## config.mk

```make
export PLATFORM = ihp-sg13g2
export DESIGN_NAME = lwe_op_sequencer
export DESIGN_NICKNAME = d
export VERILOG_FILES = /design/src/rtl/lwe_op_sequencer.sv
export SDC_FILE = /design/constraint.sdc
export NUM_CORES = 1
export LEC_CHECK = 0
export ABC_CLOCK_PERIOD_IN_PS = 1300
export BUFFER_PORTS_ARGS = -buffer_cell sg13g2_buf_2
export CAP_MARGIN = 20
export CORE_MARGIN = 18
export CORE_UTILIZATION = 45
export CTS_BUF_LIST = sg13g2_buf_16
export DETAILED_ROUTE_END_ITERATION = 10
export PLACE_DENSITY_LB_ADDON = 0.1
export SYNTH_ARGS = -nofsm -noshare
export SYNTH_HDL_FRONTEND = slang
export SYNTH_SLANG_ARGS = --single-unit
```

## constraint.sdc

```tcl
create_clock -name clk -period 1.3 [get_ports clk]
set_input_delay 0.26 -clock clk [delete_from_list [all_inputs] [get_ports clk]]
set_output_delay 0.26 -clock clk [all_outputs]
set_load 0.01 [all_outputs]
```

## src/rtl/lwe_op_sequencer.sv

```systemverilog
// lwe_op_sequencer: address/beat sequencer for the LWE ciphertext datapath.
// Accepts one descriptor (cfg_valid/cfg_ready), then walks op1/op2/out
// memories LANES elements per beat, driving en/row/op_select to the datapath.
// Ports: clk, rst_n (sync, active-low); cfg_valid/cfg_ready, opcode,
// op1_base/op2_base/out_base, length; stall, abort; opcode_out, op1_addr,
// op2_addr, out_addr, row, op_select, en, busy, done.
module lwe_op_sequencer #(
  parameter int ADDR_WIDTH = 10,
  parameter int LEN_WIDTH  = 6,
  parameter int ROW_WIDTH  = 7,
  parameter int LANES      = 1
) (
  input  logic                  clk,
  input  logic                  rst_n,
  input  logic                  cfg_valid,
  output logic                  cfg_ready,
  input  logic [1:0]            opcode,
  input  logic [ADDR_WIDTH-1:0] op1_base,
  input  logic [ADDR_WIDTH-1:0] op2_base,
  input  logic [ADDR_WIDTH-1:0] out_base,
  input  logic [LEN_WIDTH-1:0]  length,
  input  logic                  stall,
  input  logic                  abort,
  output logic [1:0]            opcode_out,
  output logic [ADDR_WIDTH-1:0] op1_addr,
  output logic [ADDR_WIDTH-1:0] op2_addr,
  output logic [ADDR_WIDTH-1:0] out_addr,
  output logic [ROW_WIDTH-1:0]  row,
  output logic                  op_select,
  output logic                  en,
  output logic                  busy,
  output logic                  done
);

  typedef enum logic [1:0] {
    S_IDLE,
    S_RUN,
    S_MULT2,
    S_DONE
  } state_t;

  localparam logic [1:0] OP_ADD  = 2'd2;
  localparam logic [1:0] OP_MULT = 2'd3;

  localparam logic [ADDR_WIDTH-1:0] STEP  = ADDR_WIDTH'(LANES);
  localparam logic [LEN_WIDTH-1:0]  L_ONE = LEN_WIDTH'(1);
  localparam logic [ROW_WIDTH-1:0]  R_ONE = ROW_WIDTH'(1);

  state_t                state_q;
  logic [1:0]            opcode_q;
  logic [ADDR_WIDTH-1:0] op1_q, op2_q, out_q;
  logic [ROW_WIDTH-1:0]  row_q;
  logic [LEN_WIDTH-1:0]  cnt_q, len_q;
  logic                  sel_q, en_q, done_q;

  logic last_beat;
  logic is_mult;

  assign last_beat = (cnt_q == len_q - L_ONE);
  assign is_mult   = (opcode_q == OP_MULT);

  assign cfg_ready  = (state_q == S_IDLE);
  assign busy       = (state_q != S_IDLE);
  assign opcode_out = opcode_q;
  assign op1_addr   = op1_q;
  assign op2_addr   = op2_q;
  assign out_addr   = out_q;
  assign row        = row_q;
  assign op_select  = sel_q;
  assign en         = en_q;
  assign done       = done_q;

  always_ff @(posedge clk) begin
    if (!rst_n) begin
      state_q  <= S_IDLE;
      opcode_q <= '0;
      op1_q    <= '0;
      op2_q    <= '0;
      out_q    <= '0;
      row_q    <= '0;
      cnt_q    <= '0;
      len_q    <= '0;
      sel_q    <= 1'b0;
      en_q     <= 1'b0;
      done_q   <= 1'b0;
    end else begin
      done_q <= 1'b0;
      unique case (state_q)
        S_IDLE: begin
          if (cfg_valid) begin
            opcode_q <= opcode;
            len_q    <= length;
            op1_q    <= op1_base;
            op2_q    <= op2_base;
            out_q    <= out_base;
            row_q    <= '0;
            sel_q    <= 1'b0;
            cnt_q    <= '0;
            if (length != '0) begin
              state_q <= S_RUN;
              en_q    <= 1'b1;
            end else begin
              state_q <= S_DONE;
              done_q  <= 1'b1;
            end
          end
        end
        S_RUN, S_MULT2: begin
          if (abort) begin
            state_q <= S_IDLE;
            en_q    <= 1'b0;
            sel_q   <= 1'b0;
          end else if (!stall) begin
            if (!last_beat) begin
              cnt_q <= cnt_q + L_ONE;
              if (opcode_q == OP_ADD) begin
                op1_q <= op1_q + STEP;
                op2_q <= op2_q + STEP;
                out_q <= out_q + STEP;
              end else if (!is_mult) begin
                op1_q <= op1_q + STEP;
                op2_q <= op2_q + STEP;
                row_q <= row_q + R_ONE;
              end else if (state_q == S_RUN) begin
                op1_q <= op1_q + STEP;
                out_q <= out_q + STEP;
                row_q <= row_q + R_ONE;
              end else begin
                op2_q <= op2_q + STEP;
                out_q <= out_q + STEP;
                row_q <= row_q + R_ONE;
              end
            end else if (state_q == S_RUN && is_mult) begin
              // second MULT sweep: op2 still sits at its base
              state_q <= S_MULT2;
              sel_q   <= 1'b1;
              cnt_q   <= '0;
              out_q   <= out_q + STEP;
              row_q   <= row_q + R_ONE;
            end else begin
              state_q <= S_DONE;
              en_q    <= 1'b0;
              done_q  <= 1'b1;
            end
          end
        end
        S_DONE: begin
          state_q <= S_IDLE;
        end
        default: begin
          state_q <= S_IDLE;
        end
      endcase
    end
  end

endmodule

```

## ihp-sg13g2_excerpts/config.mk

```make
# Some lines of ihp-sg13g2/config.mk
# A value set with ?= is a default, which the design's own settings replace.
export DONT_USE_CELLS += \
sg13g2_lgcp_1 \
sg13g2_sighold \
sg13g2_slgcp_1 \
sg13g2_dfrbp_2
export IO_PLACER_V ?= Metal2
export IO_PLACER_H ?= Metal3
export CORE_MARGIN ?= 17.5
export PLACE_DENSITY ?= 0.65
export MIN_ROUTING_LAYER    ?= Metal2
export MAX_ROUTING_LAYER    ?= Metal5
```

## ihp-sg13g2_excerpts/tech.lef

```lef
# Some lines of ihp-sg13g2/lef/sg13g2_tech.lef
LAYER Metal2
  TYPE ROUTING ;
  DIRECTION VERTICAL ;
  PITCH 0.48 ;
  WIDTH 0.20 ;
END Metal2
LAYER Metal3
  TYPE ROUTING ;
  DIRECTION HORIZONTAL ;
  PITCH 0.42 ;
  WIDTH 0.20 ;
END Metal3
LAYER Metal4
  TYPE ROUTING ;
  DIRECTION VERTICAL ;
  PITCH 0.48 ;
  WIDTH 0.20 ;
END Metal4
LAYER Metal5
  TYPE ROUTING ;
  DIRECTION HORIZONTAL ;
  PITCH 0.42 ;
  WIDTH 0.20 ;
END Metal5
# Some lines of ihp-sg13g2/lef/sg13g2_stdcell.lef
SITE CoreSite
  CLASS CORE ;
  SIZE 0.48 BY 3.78 ;
END CoreSite
```

## ihp-sg13g2_excerpts/setRC.tcl

```tcl
# Some lines of ihp-sg13g2/setRC.tcl
# kohm/um and pF/um, for estimates until the routed wires are extracted.
set_layer_rc -layer Metal2 -resistance 2.53519E-03 -capacitance 1.69121E-04
set_layer_rc -layer Metal3 -resistance 1.54329E-03 -capacitance 1.82832E-04
set_layer_rc -layer Metal4 -resistance 6.31424E-04 -capacitance 1.66454E-04
set_layer_rc -layer Metal5 -resistance 6.84051E-04 -capacitance 8.57431E-05
set_wire_rc -signal -resistance 2.07259E-03 -capacitance 1.73072E-04
set_wire_rc -clock -resistance 2.48603E-03 -capacitance 1.44812E-04
```

## ihp-sg13g2_excerpts/cells.lib

```liberty
/* An excerpt, not the whole library; the values are those that the flow read. It holds, for a
   selection of cell families, the type with the most instances after synthesis of the first run.
   Some cells of the worst setup path after synthesis of the first run are included. Delay tables
   are given for some arcs of that path, cut to the rows and columns near its slews and loads. Where
   several tables fit an arc's edges, the slowest sets its delay; tables that set no delay on this
   path are left out. The other tables are samples, cut to their first index points. Everything else
   is left out. */
/* ihp-sg13g2/lib/sg13g2_stdcell_typ_1p20V_25C.lib */
library (sg13g2_stdcell_typ_1p20V_25C) {
  delay_model : table_lookup;
  capacitive_load_unit (1,pf);
  leakage_power_unit : "1pW";
  time_unit : "1ns";
  voltage_unit : "1V";
  nom_temperature : 25;
  nom_voltage : 1.2;
  operating_conditions (sg13g2_stdcell_typ_1p20V_25C) {
    process : 1;
    temperature : 25;
    voltage : 1.2;
  }
  power_lut_template (POWER_7x7ds1) {
    variable_1 : input_transition_time;
    variable_2 : total_output_net_capacitance;
  }
  lu_table_template (TIMING_DELAY_7x7ds1) {
    variable_1 : input_net_transition;
    variable_2 : total_output_net_capacitance;
  }
  power_lut_template (passive_POWER_7x1ds1) {
    variable_1 : input_transition_time;
  }
  cell (sg13g2_a21oi_1) {
    area : 9.072;
    cell_leakage_power : 114.477;
    pin (Y) {
      direction : "output";
      function : "!((A1*A2)+B1)";
      max_capacitance : 0.3;
    }
    pin (A1) {
      direction : "input";
      capacitance : 0.00301392;
    }
    pin (A2) {
      direction : "input";
      capacitance : 0.00304949;
    }
    pin (B1) {
      direction : "input";
      capacitance : 0.00287829;
    }
  }
  cell (sg13g2_dfrbpq_1) {
    area : 48.9888;
    cell_leakage_power : 510.516;
    pin (Q) {
      direction : "output";
      function : "IQ";
      max_capacitance : 0.3;
      timing () {
        related_pin : "CLK";
        timing_sense : non_unate;
        timing_type : rising_edge;
        cell_fall (TIMING_DELAY_7x7ds1) {
          index_1 ("0.0186, 0.0966");
          index_2 ("0.001, 0.0234, 0.039");
          values ( \
            "0.154285, 0.209118, 0.243731", \
            "0.191894, 0.246853, 0.281603" \
          );
        }
      }
    }
    pin (CLK) {
      direction : "input";
      capacitance : 0.00276968;
      internal_power () {
        rise_power (passive_POWER_7x1ds1) {
          index_1 ("0.0186, 0.0966, 0.174");
          values ( \
            "0.0110468, 0.0106605, 0.0106869" \
          );
        }
      }
    }
    pin (D) {
      direction : "input";
      capacitance : 0.00141962;
    }
    pin (RESET_B) {
      direction : "input";
      capacitance : 0.00508666;
    }
    ff (IQ,IQN) {
      clear : "RESET_B'";
      clocked_on : "CLK";
      next_state : "D";
    }
  }
  cell (sg13g2_nand2_1) {
    area : 7.2576;
    cell_leakage_power : 81.2456;
    pin (Y) {
      direction : "output";
      function : "!(A*B)";
      max_capacitance : 0.3;
    }
    pin (A) {
      direction : "input";
      capacitance : 0.00288593;
    }
    pin (B) {
      direction : "input";
      capacitance : 0.00297812;
    }
  }
  cell (sg13g2_nand4_1) {
    area : 10.8864;
    pin (Y) {
      direction : "output";
      function : "!(A*B*C*D)";
      max_capacitance : 0.3;
      timing () {
        related_pin : "D";
        timing_sense : negative_unate;
        timing_type : combinational;
        cell_fall (TIMING_DELAY_7x7ds1) {
          index_1 ("0.0186, 0.0966, 0.174");
          index_2 ("0.001, 0.0234, 0.039");
          values ( \
            "0.0829563, 0.26089, 0.383439", \
            "0.108794, 0.289985, 0.412895", \
            "0.1265, 0.313436, 0.436884" \
          );
        }
      }
    }
    pin (A) {
      direction : "input";
      capacitance : 0.00287103;
    }
    pin (B) {
      direction : "input";
      capacitance : 0.00301034;
    }
    pin (C) {
      direction : "input";
      capacitance : 0.00302907;
    }
    pin (D) {
      direction : "input";
      capacitance : 0.00299934;
    }
  }
  cell (sg13g2_nor2_1) {
    area : 7.2576;
    cell_leakage_power : 82.9235;
    pin (Y) {
      direction : "output";
      function : "!(A+B)";
      max_capacitance : 0.3;
    }
    pin (A) {
      direction : "input";
      capacitance : 0.00304068;
    }
    pin (B) {
      direction : "input";
      capacitance : 0.00291906;
    }
  }
  cell (sg13g2_nor4_1) {
    area : 10.8864;
    pin (Y) {
      direction : "output";
      function : "!(A+B+C+D)";
      max_capacitance : 0.3;
      timing () {
        related_pin : "A";
        timing_sense : negative_unate;
        timing_type : combinational;
        cell_rise (TIMING_DELAY_7x7ds1) {
          index_1 ("0.0186, 0.0966");
          index_2 ("0.001, 0.0234");
          values ( \
            "0.11587, 0.382602", \
            "0.141161, 0.408673" \
          );
        }
      }
    }
    pin (A) {
      direction : "input";
      capacitance : 0.00298675;
    }
    pin (B) {
      direction : "input";
      capacitance : 0.003003;
    }
    pin (C) {
      direction : "input";
      capacitance : 0.00297233;
    }
    pin (D) {
      direction : "input";
      capacitance : 0.00283259;
    }
  }
  cell (sg13g2_o21ai_1) {
    area : 9.072;
    cell_leakage_power : 126.64;
    pin (Y) {
      direction : "output";
      function : "!((A1+A2)*B1)";
      max_capacitance : 0.3;
      internal_power () {
        related_pin : "B1";
        rise_power (POWER_7x7ds1) {
          index_1 ("0.0186, 0.0966, 0.174");
          index_2 ("0.001, 0.0234");
          values ( \
            "0.00172614, 0.00224959", \
            "0.00156982, 0.00200902", \
            "0.00172095, 0.00186158" \
          );
        }
      }
    }
    pin (A1) {
      direction : "input";
      capacitance : 0.00337155;
    }
    pin (A2) {
      direction : "input";
      capacitance : 0.0033406;
    }
    pin (B1) {
      direction : "input";
      capacitance : 0.00320963;
    }
  }
  cell (sg13g2_or4_1) {
    area : 14.5152;
    pin (X) {
      direction : "output";
      function : "(A+B+C+D)";
      max_capacitance : 0.3;
      timing () {
        related_pin : "B";
        timing_sense : positive_unate;
        timing_type : combinational;
        cell_fall (TIMING_DELAY_7x7ds1) {
          index_1 ("0.0186, 0.0966");
          index_2 ("0.001, 0.0234");
          values ( \
            "0.181325, 0.268258", \
            "0.207851, 0.294941" \
          );
        }
      }
    }
    pin (A) {
      direction : "input";
      capacitance : 0.00258785;
    }
    pin (B) {
      direction : "input";
      capacitance : 0.00249715;
    }
    pin (C) {
      direction : "input";
      capacitance : 0.00246439;
    }
    pin (D) {
      direction : "input";
      capacitance : 0.00238229;
    }
  }
  cell (sg13g2_xor2_1) {
    area : 14.5152;
    pin (X) {
      direction : "output";
      function : "(A^B)";
      max_capacitance : 0.3;
      timing () {
        related_pin : "A";
        timing_sense : positive_unate;
        timing_type : combinational;
        when : "!B";
        cell_fall (TIMING_DELAY_7x7ds1) {
          index_1 ("0.0186, 0.0966");
          index_2 ("0.001, 0.0234");
          values ( \
            "0.0876569, 0.14919", \
            "0.116582, 0.179129" \
          );
        }
      }
    }
    pin (A) {
      direction : "input";
      capacitance : 0.00574527;
    }
    pin (B) {
      direction : "input";
      capacitance : 0.00513561;
    }
  }
}
```

==> Word-level counts from Yosys, hierarchy flattened <==
Cells that the tools add are included.
{ "op_classes": {"n_eq_ne": 20, "mux": 64, "reduce_logical": 15, "addsub": 6} }
{ "ops": {"columns": ["cell", "n"], "rows": [
  ["10-bit 2-to-1 mux", 21],
  ["10-bit one-hot mux with 2 select lines", 3],
  ["7-bit 2-to-1 mux", 6],
  ["10-bit by 1-bit adder with 10-bit output (second input constant)", 3],
  ["6-bit 2-to-1 mux", 5],
  ["6-bit AND reduction", 5],
  ["1-bit 2-to-1 mux", 18],
  ["3-bit != test (second input constant)", 6],
  ["7-bit one-hot mux with 2 select lines", 1],
  ["4-bit != test (second input constant)", 3],
  ["6-bit one-hot mux with 2 select lines", 1],
  ["2-bit 2-to-1 mux", 5],
  ["5-bit AND reduction", 2],
  ["2-bit equality test (second input constant)", 4],
  ["2-bit != test (second input constant)", 4],
  ["7-bit by 1-bit adder with 7-bit output (second input constant)", 1],
  ["6-bit by 1-bit adder with 6-bit output (second input constant)", 1],
  ["6-bit equality test", 1],
  ["1-bit one-hot mux with 2 select lines", 3],
  ["2-bit one-hot mux with 3 select lines", 1],
  ["6-bit nonzero test", 1],
  ["6-bit by 1-bit subtractor with 6-bit output (second input constant)", 1],
  ["2-bit nonzero test", 2],
  ["3-bit AND reduction", 1],
  ["other kinds (6)", 6]
]} }
{ "totals": {"elab_cells": 116, "regBits": 56, "in_bits": 43, "output_inout_bits": 44} }

==> Depth between registers and ports, before layout <==
Gate-level depths: netlist of the first run.
{ "depth": {"depth_word": 8, "mapped_depth": 10, "depth_no_buf": 7} }

==> Least setup slack after synthesis of the first run <==
OpenSTA, ideal clock, no wires.
{ "synth_path": {"path_kind": "flip-flop to flip-flop", "from": "register cnt_q[5]", "to": "register row_q[1], in the netlist row[1]", "path_stages_with_launch": 10, "synth_period_minus_slack_ns": 1.423, "setup_ns": 0.127, "setup_slack_ns": -0.123, "n_path_buf": 2, "required_ns": 1.173, "arrival_ns": 1.296, "path_cell_list": "dfrbpq_1 xor2_1 nor4_1 a21oi_2 or4_1 buf_2 mux2_1 nand4_1 buf_2 o21ai_1"} }
{ "synth_between": {"elab_chain_len": 5, "word_cells_on_any_way": 8, "cone_classes": "3 x eq/ne; 4 x mux; 1 x reduce/logical"} }
{ "synth_lines": {"columns": ["element", "line", "text"], "rows": [
  ["from (decl)", "53", "logic [LEN_WIDTH-1:0] cnt_q, len_q;"],
  ["from (signal assigned)", "115", "cnt_q <= cnt_q + L_ONE;"],
  ["6-bit equality test (*)", "59", "assign last_beat = (cnt_q == len_q - L_ONE);"],
  ["7-bit 2-to-1 mux", "114", "if (!last_beat) begin"],
  ["7-bit 2-to-1 mux", "113", "end else if (!stall) begin"],
  ["7-bit 2-to-1 mux", "109", "if (abort) begin"],
  ["7-bit one-hot mux with 2 select lines", "88", "unique case (state_q)"],
  ["to (signal assigned)", "123", "row_q <= row_q + R_ONE;"],
  ["to (signal assigned)", "127", "row_q <= row_q + R_ONE;"],
  ["to (signal assigned)", "131", "row_q <= row_q + R_ONE;"],
  ["to (decl)", "52", "logic [ROW_WIDTH-1:0] row_q;"]
]} }
Every way passes the cells marked *; elsewhere a longest branch is shown, timed or not. The select of a mux whose other input is x is not followed.
A chain may end at the register's enable or synchronous reset.

==> Final worst setup path of the first run <==
{ "layout_path": {"from": "register cnt_q[5]", "to": "register op2_q[3], in the netlist op2_addr[3]"} }
{ "layout_between": {"elab_chain_len": 3} }
{ "layout_lines": {"columns": ["element", "line", "text"], "rows": [
  ["6-bit equality test", "59", null],
  ["2-bit != test (no source line)", null, null],
  ["6-bit AND reduction (no source line)", null, null],
  ["to (signal assigned)", "94", "op2_q <= op2_base;"],
  ["to (signal assigned)", "118", "op2_q <= op2_q + STEP;"],
  ["to (signal assigned)", "122", "op2_q <= op2_q + STEP;"],
  ["to (decl)", "51", "logic [ADDR_WIDTH-1:0] op1_q, op2_q, out_q;"]
]} }
No other way between the ends.

==> Use of the excerpt's cells after synthesis of the first run <==
{ "synth_cells_by_type": {"columns": ["cell_type", "n", "area_um2"], "rows": [
  ["o21ai_1", 79, 716.7],
  ["dfrbpq_1", 56, 2743.4],
  ["nand2_1", 45, 326.6],
  ["a21oi_1", 42, 381.0],
  ["nor2_1", 35, 254.0],
  ["nand4_1", 5, 54.4],
  ["nor4_1", 5, 54.4],
  ["xor2_1", 2, 29.0],
  ["or4_1", 1, 14.5],
  ["other types (25)", 221, 2202.0],
  ["total", 491, 6776.1]
]} }

==> Worst setup path after synthesis of the first run, arc by arc <==
OpenSTA, ideal clock, no wires.
{ "synth_path_start": {"path_kind": "flip-flop to flip-flop", "launch_clock_arrival_ns": 0.0000} }
{ "synth_arcs": {"columns": ["cell_type", "pins", "edge_in_out", "input_transition_ns", "fanout", "load_cap_pF", "cell_delay_ns"], "rows": [
  ["dfrbpq_1", "CLK to Q", "rise to fall", 0.0000, 3, 0.0116, 0.1713],
  ["xor2_1", "A to X", "fall to fall", 0.0449, 2, 0.0080, 0.1168],
  ["nor4_1", "A to Y", "fall to rise", 0.0701, 1, 0.0058, 0.1896],
  ["a21oi_2", "B1 to Y", "rise to fall", 0.1596, 2, 0.0082, 0.0636],
  ["or4_1", "B to X", "fall to fall", 0.0568, 1, 0.0026, 0.2004],
  ["buf_2", "A to X", "fall to fall", 0.0408, 6, 0.0208, 0.0982],
  ["mux2_1", "S to X", "fall to rise", 0.0450, 4, 0.0118, 0.1602],
  ["nand4_1", "D to Y", "rise to fall", 0.0653, 1, 0.0026, 0.1111],
  ["buf_2", "A to X", "fall to fall", 0.0737, 5, 0.0164, 0.1077],
  ["o21ai_1", "A1 to Y", "fall to rise", 0.0395, 1, 0.0014, 0.0774]
]} }
{ "synth_capture": {"arrival_ns": 1.2963, "required_ns": 1.1731, "setup_slack_ns": -0.1232} }

==> flow_summary_export.csv, run 1 <==
group,metric,value,unit
placed_design,numPortBuffers,86,
worst_setup_path,crit_chain,"xor2_1 -> mux2_2 -> a21oi_2 -> or4_1 -> buf_2 -> o21ai_1 -> buf_4 -> o21ai_1 -> a21oi_1",
pwr,switchingPower,0.935,mW
routing,drt_iter0_drc,230,
floorplan,num_tap_cells,0,
worst_setup_path,cpLargestDelayFamily,"compound AO/OA/AOI/OAI gates",
routing,vias_per_cell,5.64,
routing,wl_per_cell,22.5,um
finish,layout_common_cells,"111 x buf_2, 79 x o21ai_1, 69 x buf_1",
synth,ys_ff_latch,56,
global_routing,track_usage,0.0870,
synth,syn-instance-count,491,
sta,worst_slack,-0.172,ns
worst_setup_path,cp_slowest_stage_delay,0.28,ns
sta,tightest_slew,0.262,ns
sta,skew,0.00717,ns
worst_setup_path,slowest_stage,"or4_1",
global_routing,grt_first_pass_wirelength,26000,um
floorplan,initial_utilization,0.458,
clock_network,cts_hold_buf,0,
routing,vias,4041,
finish,drive_gt1_frac,0.247,
placed_design,postPlaceCellArea,8580,sq um
floorplan,design.core.area,14800,sq um
floorplan,row_count,32,
clock_network,clk_latency,0.17,ns
global_routing,grt_max_degree,9,
finish,design_area,9280,sq um
floorplan,io_pins,87,
synth,synth_area_per_cell,13.8,sq um
sta,min_period,1.47,ns
placed_design,pre_cts_ws,-0.203,ns
placed_design,dp_hpwl,12800,um
sta,drv_fanout,0,
pwr,combPwrFrac,0.149,
pwr,switching_share,0.198,
clock_network,cts_tree,"built",
sta,relSlewSlack,0.896,
global_routing,antenna_found_initial,0,
pwr,power_density,509,nW/um^2
synth,ys_warn_count,1,
pwr,pwr-share-clk,0.317,
worst_setup_path,arrival,1.51,ns
clock_network,numClockSinks,56,
pwr,leakage,391,nW
status,violations,"setup timing",
routing,ant_nets,0,
global_routing,grt_pass1_vias,4082,
clock_network,clockBufferDepth,2,
sta,slew_violations,0,
worst_setup_path,start_kind,"flop",
worst_setup_path,crit_path_frequent_cell,"o21ai_1",
finish,layout_commonest_cell,"buf_2",
floorplan,die_h,159,um
worst_setup_path,cp_num_buf_inv,2,
sta,hold_viol,0,
worst_setup_path,crit_required,1.34,ns
synth,ys.flop_type,"dfrbpq_1",
worst_setup_path,cp-end-kind,"flop",
sta,period_share,1.13,
finish,area_growth,37.0,%
finish,diodes,0,
status,outcome,"finished with violations",
routing,drt_pre_antenna_iters,4,
sta,setup_viol,48,
clock_network,clkTransAtPathRegs,0.03,ns
clock_network,numCtsBuffers,9,
synth,syn_area,6780,sq um
floorplan,die_x,159,um
pwr,ir_drop,10500,uV
pwr,p_seq_frac,0.534,
clock_network,cts_max_level,3,
routing,wirelength,16100,um
synth,synthDistinctLibCells,34,
placed_design,gp_congestion,0.515,
pwr,internal-power,3.79,mW
synth,seq_area_frac_synth,0.405,
finish,fin_nets,761,
routing,route.detailed.drc,0,
flow_run,max_cap_viol_count,0,
worst_setup_path,crit_type,"reg2reg",
worst_hold_path,min_path_type,"in2reg",
finish,utilization,0.627,
sta,rsz0062_at_grt,"true",
worst_setup_path,path_max_fanout,7,
floorplan,dieArea,25200,sq um
clock_network,ctsRootBufferMaster,"buf_16",
sta,fmax,679,MHz
global_routing,overflow,0,
per-layer routing:
layer   share of wire  wire, um  global-route usage
Metal5              0         0                   0
Metal4          0.031       501                   0
Metal3           0.42      6780               0.128
Metal2           0.55      8830               0.232
cell usage after synthesis, types with 2 or more instances:
master	count	area, sq um
o21ai_1	79	717
dfrbpq_1	56	2740
nand2_1	45	327
a21oi_1	42	381
nor2_1	35	254
and2_1	26	236
inv_1	25	136
buf_1	23	167
nor3_1	19	172
nand3_1	18	163
a22oi_1	17	184
nand2b_1	14	127
buf_2	11	99.8
a221oi_1	9	131
and3_1	9	114
or2_1	9	81.6
nor2b_1	8	72.6
mux2_1	5	90.7
nand3b_1	5	63.5
nand4_1	5	54.4
nor4_1	5	54.4
a21oi_2	4	58.1
and4_1	4	58.1
buf_4	3	43.5
buf_8	3	70.8
nor2_2	2	21.8
nor4_2	2	43.5
xor2_1	2	29.0
cell families (layout without fill, tap and decap cells):
| family | Yosys count | in the layout | synth area share |
|---|---|---|---|
| AND/OR/NAND/NOR | 208 | 208 | 0.276 |
| AO/OA/AOI/OAI | 152 | 152 | 0.219 |
| buffers and inverters | 65 | 235 | 0.0763 |
| flip-flops | 56 | 56 | 0.405 |
| multiplexers | 6 | 6 | 0.0163 |
| XOR/XNOR | 3 | 3 | 0.00643 |
| other | 1 | 56 | 0.00107 |
cell type report:
cell class	instances	area (sq um)
clock buffers	9	408
fillers	840	5520
inverters	25	136
multi-input cells	369	3630
flip-flops and latches	56	2750
tie cells	56	406
repair buffers	201	1950
path summary, 6_finish.rpt:
kind | cells after the start | startpoint | slack, ns | to
max | 9 | cnt_q[5] | -0.17 | op2_addr[3]
min reg2reg | 2 | op_select | 0.29 | op_select
max reg2reg | 9 | cnt_q[5] | -0.17 | op2_addr[3]
min | 3 | length[2] | 0.28 | len_q[2]
registers in the layout, indices dropped and copies added, names as in the netlist:
register	flops
cnt_q	6
op1_addr	10
len_q	6
row	7
op_select	1
opcode_out	2
en	1
out_addr	10
state_q	2
done	1
op2_addr	10
repair_timing:
| action | 4_1_cts | 5_1_grt |
|---|---|---|
| pin swaps | 57 | 12 |
| resized for setup | 28 | 17 |
| setup buffers | 9 | 0 |
| endpoints found under the setup margin | 48 | 56 |
| endpoints found under the hold margin | 0 | 0 |
stage by stage:
stage                     hold WS, ns  setup TNS [ns]  instances  power (mW)
after floorplan                 0.286          -0.734        546        2.89
after global placement          0.281           -4.37        699        3.18
after detailed placement        0.280           -6.06        699        3.19
after CTS                       0.262           -5.41        716        4.74
after global routing            0.248           -9.84        716        4.90
final                           0.277           -5.09        716        4.73
worst min-delay path: stages:
cell	delay, ns
buf_2	0.06
nand2_1	0.03
a21oi_1	0.05
power by group through the flow:
stage	clock (mW)	sequential [mW]	combinational (mW)
2_1_floorplan	0	2.54	0.349
3_3_place_gp	0	2.53	0.643
3_5_place_dp	0	2.54	0.655
4_1_cts	1.53	2.52	0.686
5_1_grt	1.59	2.53	0.780
6_report	1.50	2.52	0.704
No activity file was read; power rests on OpenSTA's default activity.
==> run 2, diff against run 1 <==
- CELL_PAD_IN_SITES_DETAIL_PLACEMENT: unset -> 1
- CELL_PAD_IN_SITES_GLOBAL_PLACEMENT: unset -> 1
- CORE_UTILIZATION: 45 -> 39
==> run 2 against run 1 <==
  * Worst hold slack got worse by 0.0066 ns
  * Die area is 12% higher
  * Sequential share of layout area is 0.59 points lower
  * Largest cell class unchanged
  * Routed wire length rose by 19%
  * Power increased by 1.1%
  * The run still ends with setup timing unresolved
  * Worst setup slack worse by 0.089 ns
  * Combinational power is 5.4% higher
  * Clock-buffer cell count unchanged
  * Fmax decreased by 5.7%
  * Critical path type unchanged
==> flow_summary_export.csv, run 2 (same netlist as run 1, synthesis figures left out) <==
group,metric,value,unit
routing,drt_pre_antenna_iters,4,
sta,slew_violations,0,
floorplan,num_tap_cells,0,
worst_setup_path,cp-end-kind,"flop",
worst_setup_path,reg2reg_from,"len_q[5]",
clock_network,numCtsBuffers,9,
global_routing,antenna_found_initial,0,
placed_design,gp_congestion,0.503,
global_routing,overflow,0,
routing,vias,4221,
pwr,power.total,4.78,mW
floorplan,die_h,168,um
worst_setup_path,crit_type,"reg2reg",
finish,diodes,0,
floorplan,dieArea,28200,sq um
finish,drive_gt1_frac,0.264,
routing,wirelength,19100,um
placed_design,numPortBuffers,86,
floorplan,io_pins,87,
global_routing,grt_max_degree,9,
status,violations,"setup timing",
routing,wl_metal2,10700,um
sta,rsz0062_at_grt,"true",
floorplan,design.core.area,16900,sq um
routing,ant_nets,0,
clock_network,clkTransAtPathRegs,0.02,ns
clock_network,ctsRootBufferMaster,"buf_16",
sta,tightest_slew,0.315,ns
worst_setup_path,start_kind,"flop",
clock_network,cts_tree,"built",
finish,utilization,0.561,
clock_network,clk_latency,0.16,ns
worst_setup_path,path_max_fanout,5,
finish,seq_area,2760,sq um
sta,drv_fanout,0,
sta,fmax,641,MHz
routing,wl_per_cell,26.1,um
clock_network,numClockSinks,56,
worst_setup_path,crit_path_end,"row[3]",
worst_hold_path,hp-start,"length[0]",
worst_setup_path,r2r-end,"row[3]",
sta,setup_tns,-7.68,ns
routing,vias_per_cell,5.77,
worst_hold_path,min_path_type,"in2reg",
sta,period_share,1.20,
routing,top_layer,"Metal5",
floorplan,initial_utilization,0.401,
worst_setup_path,r2r_cells,10,
status,outcome,"finished with violations",
worst_setup_path,crit_start,"len_q[5]",
pwr,power_density,504,nW/um^2
worst_setup_path,regToRegSetupSlack,-0.26,ns
sta,setup_viol,47,
global_routing,grt_pass1_vias,4442,
sta,hold_viol,0,
floorplan,die_x,168,um
placed_design,pre_cts_ws,-0.283,ns
sta,relSlewSlack,0.874,
pwr,leakage,438,nW
finish,multi_input_area,3690,sq um
routing,dr_wl_metal4,464,um
routing,route.detailed.drc,0,
flow_run,max_cap_viol_count,0,
sta,min_period,1.56,ns
routing,drt_iter0_drc,228,
routing,wl_metal3,8010,um
finish,layout_common_cells,"119 x buf_2, 80 x buf_1, 79 x o21ai_1",
worst_setup_path,crit_required,1.33,ns
placed_design,dp_hpwl,14800,um
finish,fillCellCount,1248,
finish,area_growth,40.0,%
sta,worst_slack,-0.261,ns
sta,skew,0.00248,ns
global_routing,track_usage,0.0910,
finish,layout_commonest_cell,"buf_2",
clock_network,clockBufferDepth,2,
pwr,ir_drop,5390,uV
worst_setup_path,arrival,1.59,ns
finish,fin_nets,777,
floorplan,row_count,34,
clock_network,cts_max_level,3,
global_routing,grt_first_pass_wirelength,29800,um
-- run 2: final cells by class --
class / count / share of cell area
clock buffers: 9 / 0.0430
inverters: 25 / 0.0143
multi-input cells: 369 / 0.388
flip-flops and latches: 56 / 0.291
tie cells: 56 / 0.0428
repair buffers: 217 / 0.221
-- run 2: stage by stage --
step / cell area, sq um / instances / hold slack, ns
floorplan: 7210 / 546 / 0.286
global placement: 8620 / 704 / 0.275
detailed placement: 8620 / 704 / 0.284
CTS: 9280 / 723 / 0.253
global route: 9490 / 732 / 0.262
finish: 9490 / 732 / 0.270
-- run 2: worst min path at each step --
| stage | end | slack (ns) | cells after the start |
|---|---|---|---|
| final | len_q[0] | 0.27 | 3 |
| after global routing | len_q[0] | 0.26 | 3 |
| after CTS | len_q[0] | 0.25 | 3 |
| after detailed placement | op_select | 0.28 | 2 |
| after global placement | op_select | 0.28 | 2 |
| after floorplan | len_q[4] | 0.29 | 2 |
-- run 2: metal layers --
metal / global-route usage / up-vias
Metal2: 0.242 / 1929
Metal1: - / 2186
Metal4: 0 / 3
Metal5: 0 / -
Metal3: 0.135 / 103
-- run 2: what timing repair did --
action / CTS / global route
setup buffers: 11 / 11
gates cloned: 0 / 0
endpoints found under the setup margin: 48 / 50
hold buffers: 0 / 0
gates resized for setup: 32 / 30
pin swaps: 43 / 22
-- run 2: report_power, final --
group | switching [mW] | internal, mW
sequential | 0.0614 | 2.47
clock | 0.503 | 1.01
combinational | 0.416 | 0.326
-- run 2: worst max-delay path, stage by stage (launching register included) --
cell and delay, ns:
dfrbpq_2 0.18, xor2_1 0.15, mux2_2 0.15, a21oi_2 0.07, or4_1 0.25, buf_1 0.09
mux2_2 0.16, buf_2 0.08, nand4_1 0.09, buf_4 0.12, o21ai_1 0.09
==> run 3, diff against run 2 <==
- ABC_CLOCK_PERIOD_IN_PS: 1300 -> unset
- BUFFER_PORTS_ARGS: -buffer_cell sg13g2_buf_2 -> unset
- CAP_MARGIN: 20 -> 5
- CORE_UTILIZATION: 39 -> 44
- DONT_BUFFER_PORTS: unset -> 1
==> run 3 against run 2 <==
  * The flow still finishes with violations (setup timing)
  * Combinational power down 19%
  * Non-clock buffer count down 101
  * Routed wire length down 8.1%
  * Power down 2.9%
  * Critical path depth unchanged
  * Clock skew up 0.0015 ns
  * Via count down 8.8%
  * Sequential share of layout area up 3.0 points
  * Die area down 9.0%
  * Final cell count down 14%
  * Highest routed layer unchanged
==> flow_summary_export.csv, run 3 (same netlist as run 1, synthesis figures left out) <==
group,metric,value,unit
worst_hold_path,hp-start,"rst_n",
placed_design,dp_hpwl,13900,um
floorplan,die_x,160,um
placed_design,gp_congestion,0.538,
sta,hold_slack,0.204,ns
clock_network,numClockSinks,56,
routing,drt_iter0_drc,188,
pwr,leakage,385,nW
worst_setup_path,crit_type,"reg2reg",
worst_setup_path,r2r-end,"op2_addr[0]",
sta,drv_fanout,0,
sta,min_period,1.53,ns
clock_network,cts_tree,"built",
finish,final_cells,631,
sta,hold_viol,0,
floorplan,dieArea,25600,sq um
finish,drive_gt1_frac,0.139,
global_routing,overflow,0,
clock_network,clockBufferDepth,2,
clock_network,clkTransAtPathRegs,0.02,ns
worst_setup_path,path_depth,10,
clock_network,clk_latency,0.16,ns
worst_setup_path,regToRegSetupSlack,-0.23,ns
global_routing,antenna_found_initial,0,
sta,skew,0.00397,ns
sta,setup_viol,48,
routing,ant_nets,0,
routing,vias,3851,
placed_design,dp_cells,613,
floorplan,row_count,32,
worst_setup_path,crit_start,"len_q[1]",
global_routing,grt_first_pass_wirelength,27400,um
sta,relSlewSlack,0.920,
worst_hold_path,hold_end,"op1_addr[2]",
routing,vias_per_cell,6.10,
worst_setup_path,cp-end-kind,"flop",
worst_setup_path,crit_chain,"buf_8 -> buf_1 -> nor2b_1 -> a21oi_2 -> or4_1 -> buf_8 -> o21ai_1 -> buf_2 -> a21oi_2 -> a21oi_2",
placed_design,postPlaceCellArea,7830,sq um
finish,fin_nets,676,
routing,wirelength,17600,um
worst_setup_path,arrival,1.56,ns
clock_network,numCtsBuffers,9,
routing,wl_metal3,7210,um
floorplan,design.core.area,15000,sq um
clock_network,cts_max_level,3,
worst_setup_path,cpLargestDelayFamily,"buffers and inverters",
routing,route.detailed.drc,0,
status,violations,"setup timing",
pwr,power.total,4.64,mW
global_routing,grt_pass1_vias,4016,
finish,layout_common_cells,"79 x o21ai_1, 78 x buf_1, 56 x tiehi",
routing,wl_per_cell,27.9,um
worst_setup_path,crit_path_frequent_cell,"a21oi_2",
worst_setup_path,r2r_cells,10,
sta,fmax,654,MHz
floorplan,num_tap_cells,0,
placed_design,pre_cts_ws,-0.239,ns
floorplan,io_pins,87,
worst_setup_path,reg2reg_from,"len_q[1]",
sta,rsz0062_at_grt,"true",
global_routing,track_usage,0.0926,
routing,drt_pre_antenna_iters,4,
worst_setup_path,cp_slowest_stage_delay,0.30,ns
global_routing,grt_max_degree,33,
sta,worst_slack,-0.228,ns
status,outcome,"finished with violations",
worst_setup_path,path_max_fanout,5,
pwr,power_density,541,nW/um^2
worst_hold_path,whs_path_depth,2,
routing,dr_wl_metal4,458,um
sta,slew_violations,0,
floorplan,die_h,160,um
finish,diodes,0,
clock_network,ctsRootBufferMaster,"buf_16",
finish,layout_commonest_cell,"o21ai_1",
sta,tightest_slew,0.200,ns
finish,area_growth,26.6,%
worst_setup_path,crit_required,1.33,ns
flow_run,max_cap_viol_count,0,
worst_setup_path,start_kind,"flop",
worst_hold_path,min_path_type,"in2reg",
worst_setup_path,slowest_stage,"or4_1",
worst_setup_path,cp_num_buf_inv,4,
routing,wl_metal2,9880,um
placed_design,numPortBuffers,0,
finish,design_area,8580,sq um
floorplan,initial_utilization,0.452,
pwr,ir_drop,7650,uV
sta,period_share,1.18,
-- run 3: how the worst max path moves through the flow --
stage | end | slack, ns
global route | op2_addr[1] | -0.31
floorplan | row[1] | -0.08
CTS | row[6] | -0.23
global placement | out_addr[4] | -0.14
finish | op2_addr[0] | -0.23
detailed placement | op2_addr[0] | -0.24
-- run 3: routing by layer --
metal	track usage	share of wire	vias to the layer above
Metal5	0	0.0018	-
Metal4	0.00373	0.026	7
Metal3	0.135	0.41	96
Metal2	0.245	0.56	1763
Metal1	-	-	1985
-- run 3: layout make-up --
| cell class | instances | area, sq um |
|---|---|---|
| Sequential cell | 56 | 2750 |
| Timing Repair Buffer | 116 | 1210 |
| Clock buffer | 9 | 408 |
| Fill cell | 1043 | 6400 |
| Tie cell | 56 | 406 |
| Inverter | 25 | 136 |
| Multi-Input combinational cell | 369 | 3670 |
-- run 3: per-stage QoR --
step           setup TNS [ns]  utilization
6_report                -6.56        0.573
5_1_grt                -10.76        0.573
4_1_cts                 -7.21        0.566
3_5_place_dp            -7.52        0.522
3_3_place_gp            -4.17        0.522
2_1_floorplan          -0.734            -
-- run 3: timing repair --
action / CTS / global route
hold endpoints to repair: 0 / 0
setup buffers: 7 / 3
gates cloned: 0 / 0
gates resized for setup: 32 / 16
setup endpoints to repair: 48 / 56
hold buffers: 0 / 0
pin swaps: 51 / 18
-- run 3: power breakdown --
part / internal (mW) / switching, mW
registers: 2.46 / 0.0706
clock network: 1.01 / 0.498
logic: 0.242 / 0.358
total: 3.71 / 0.926
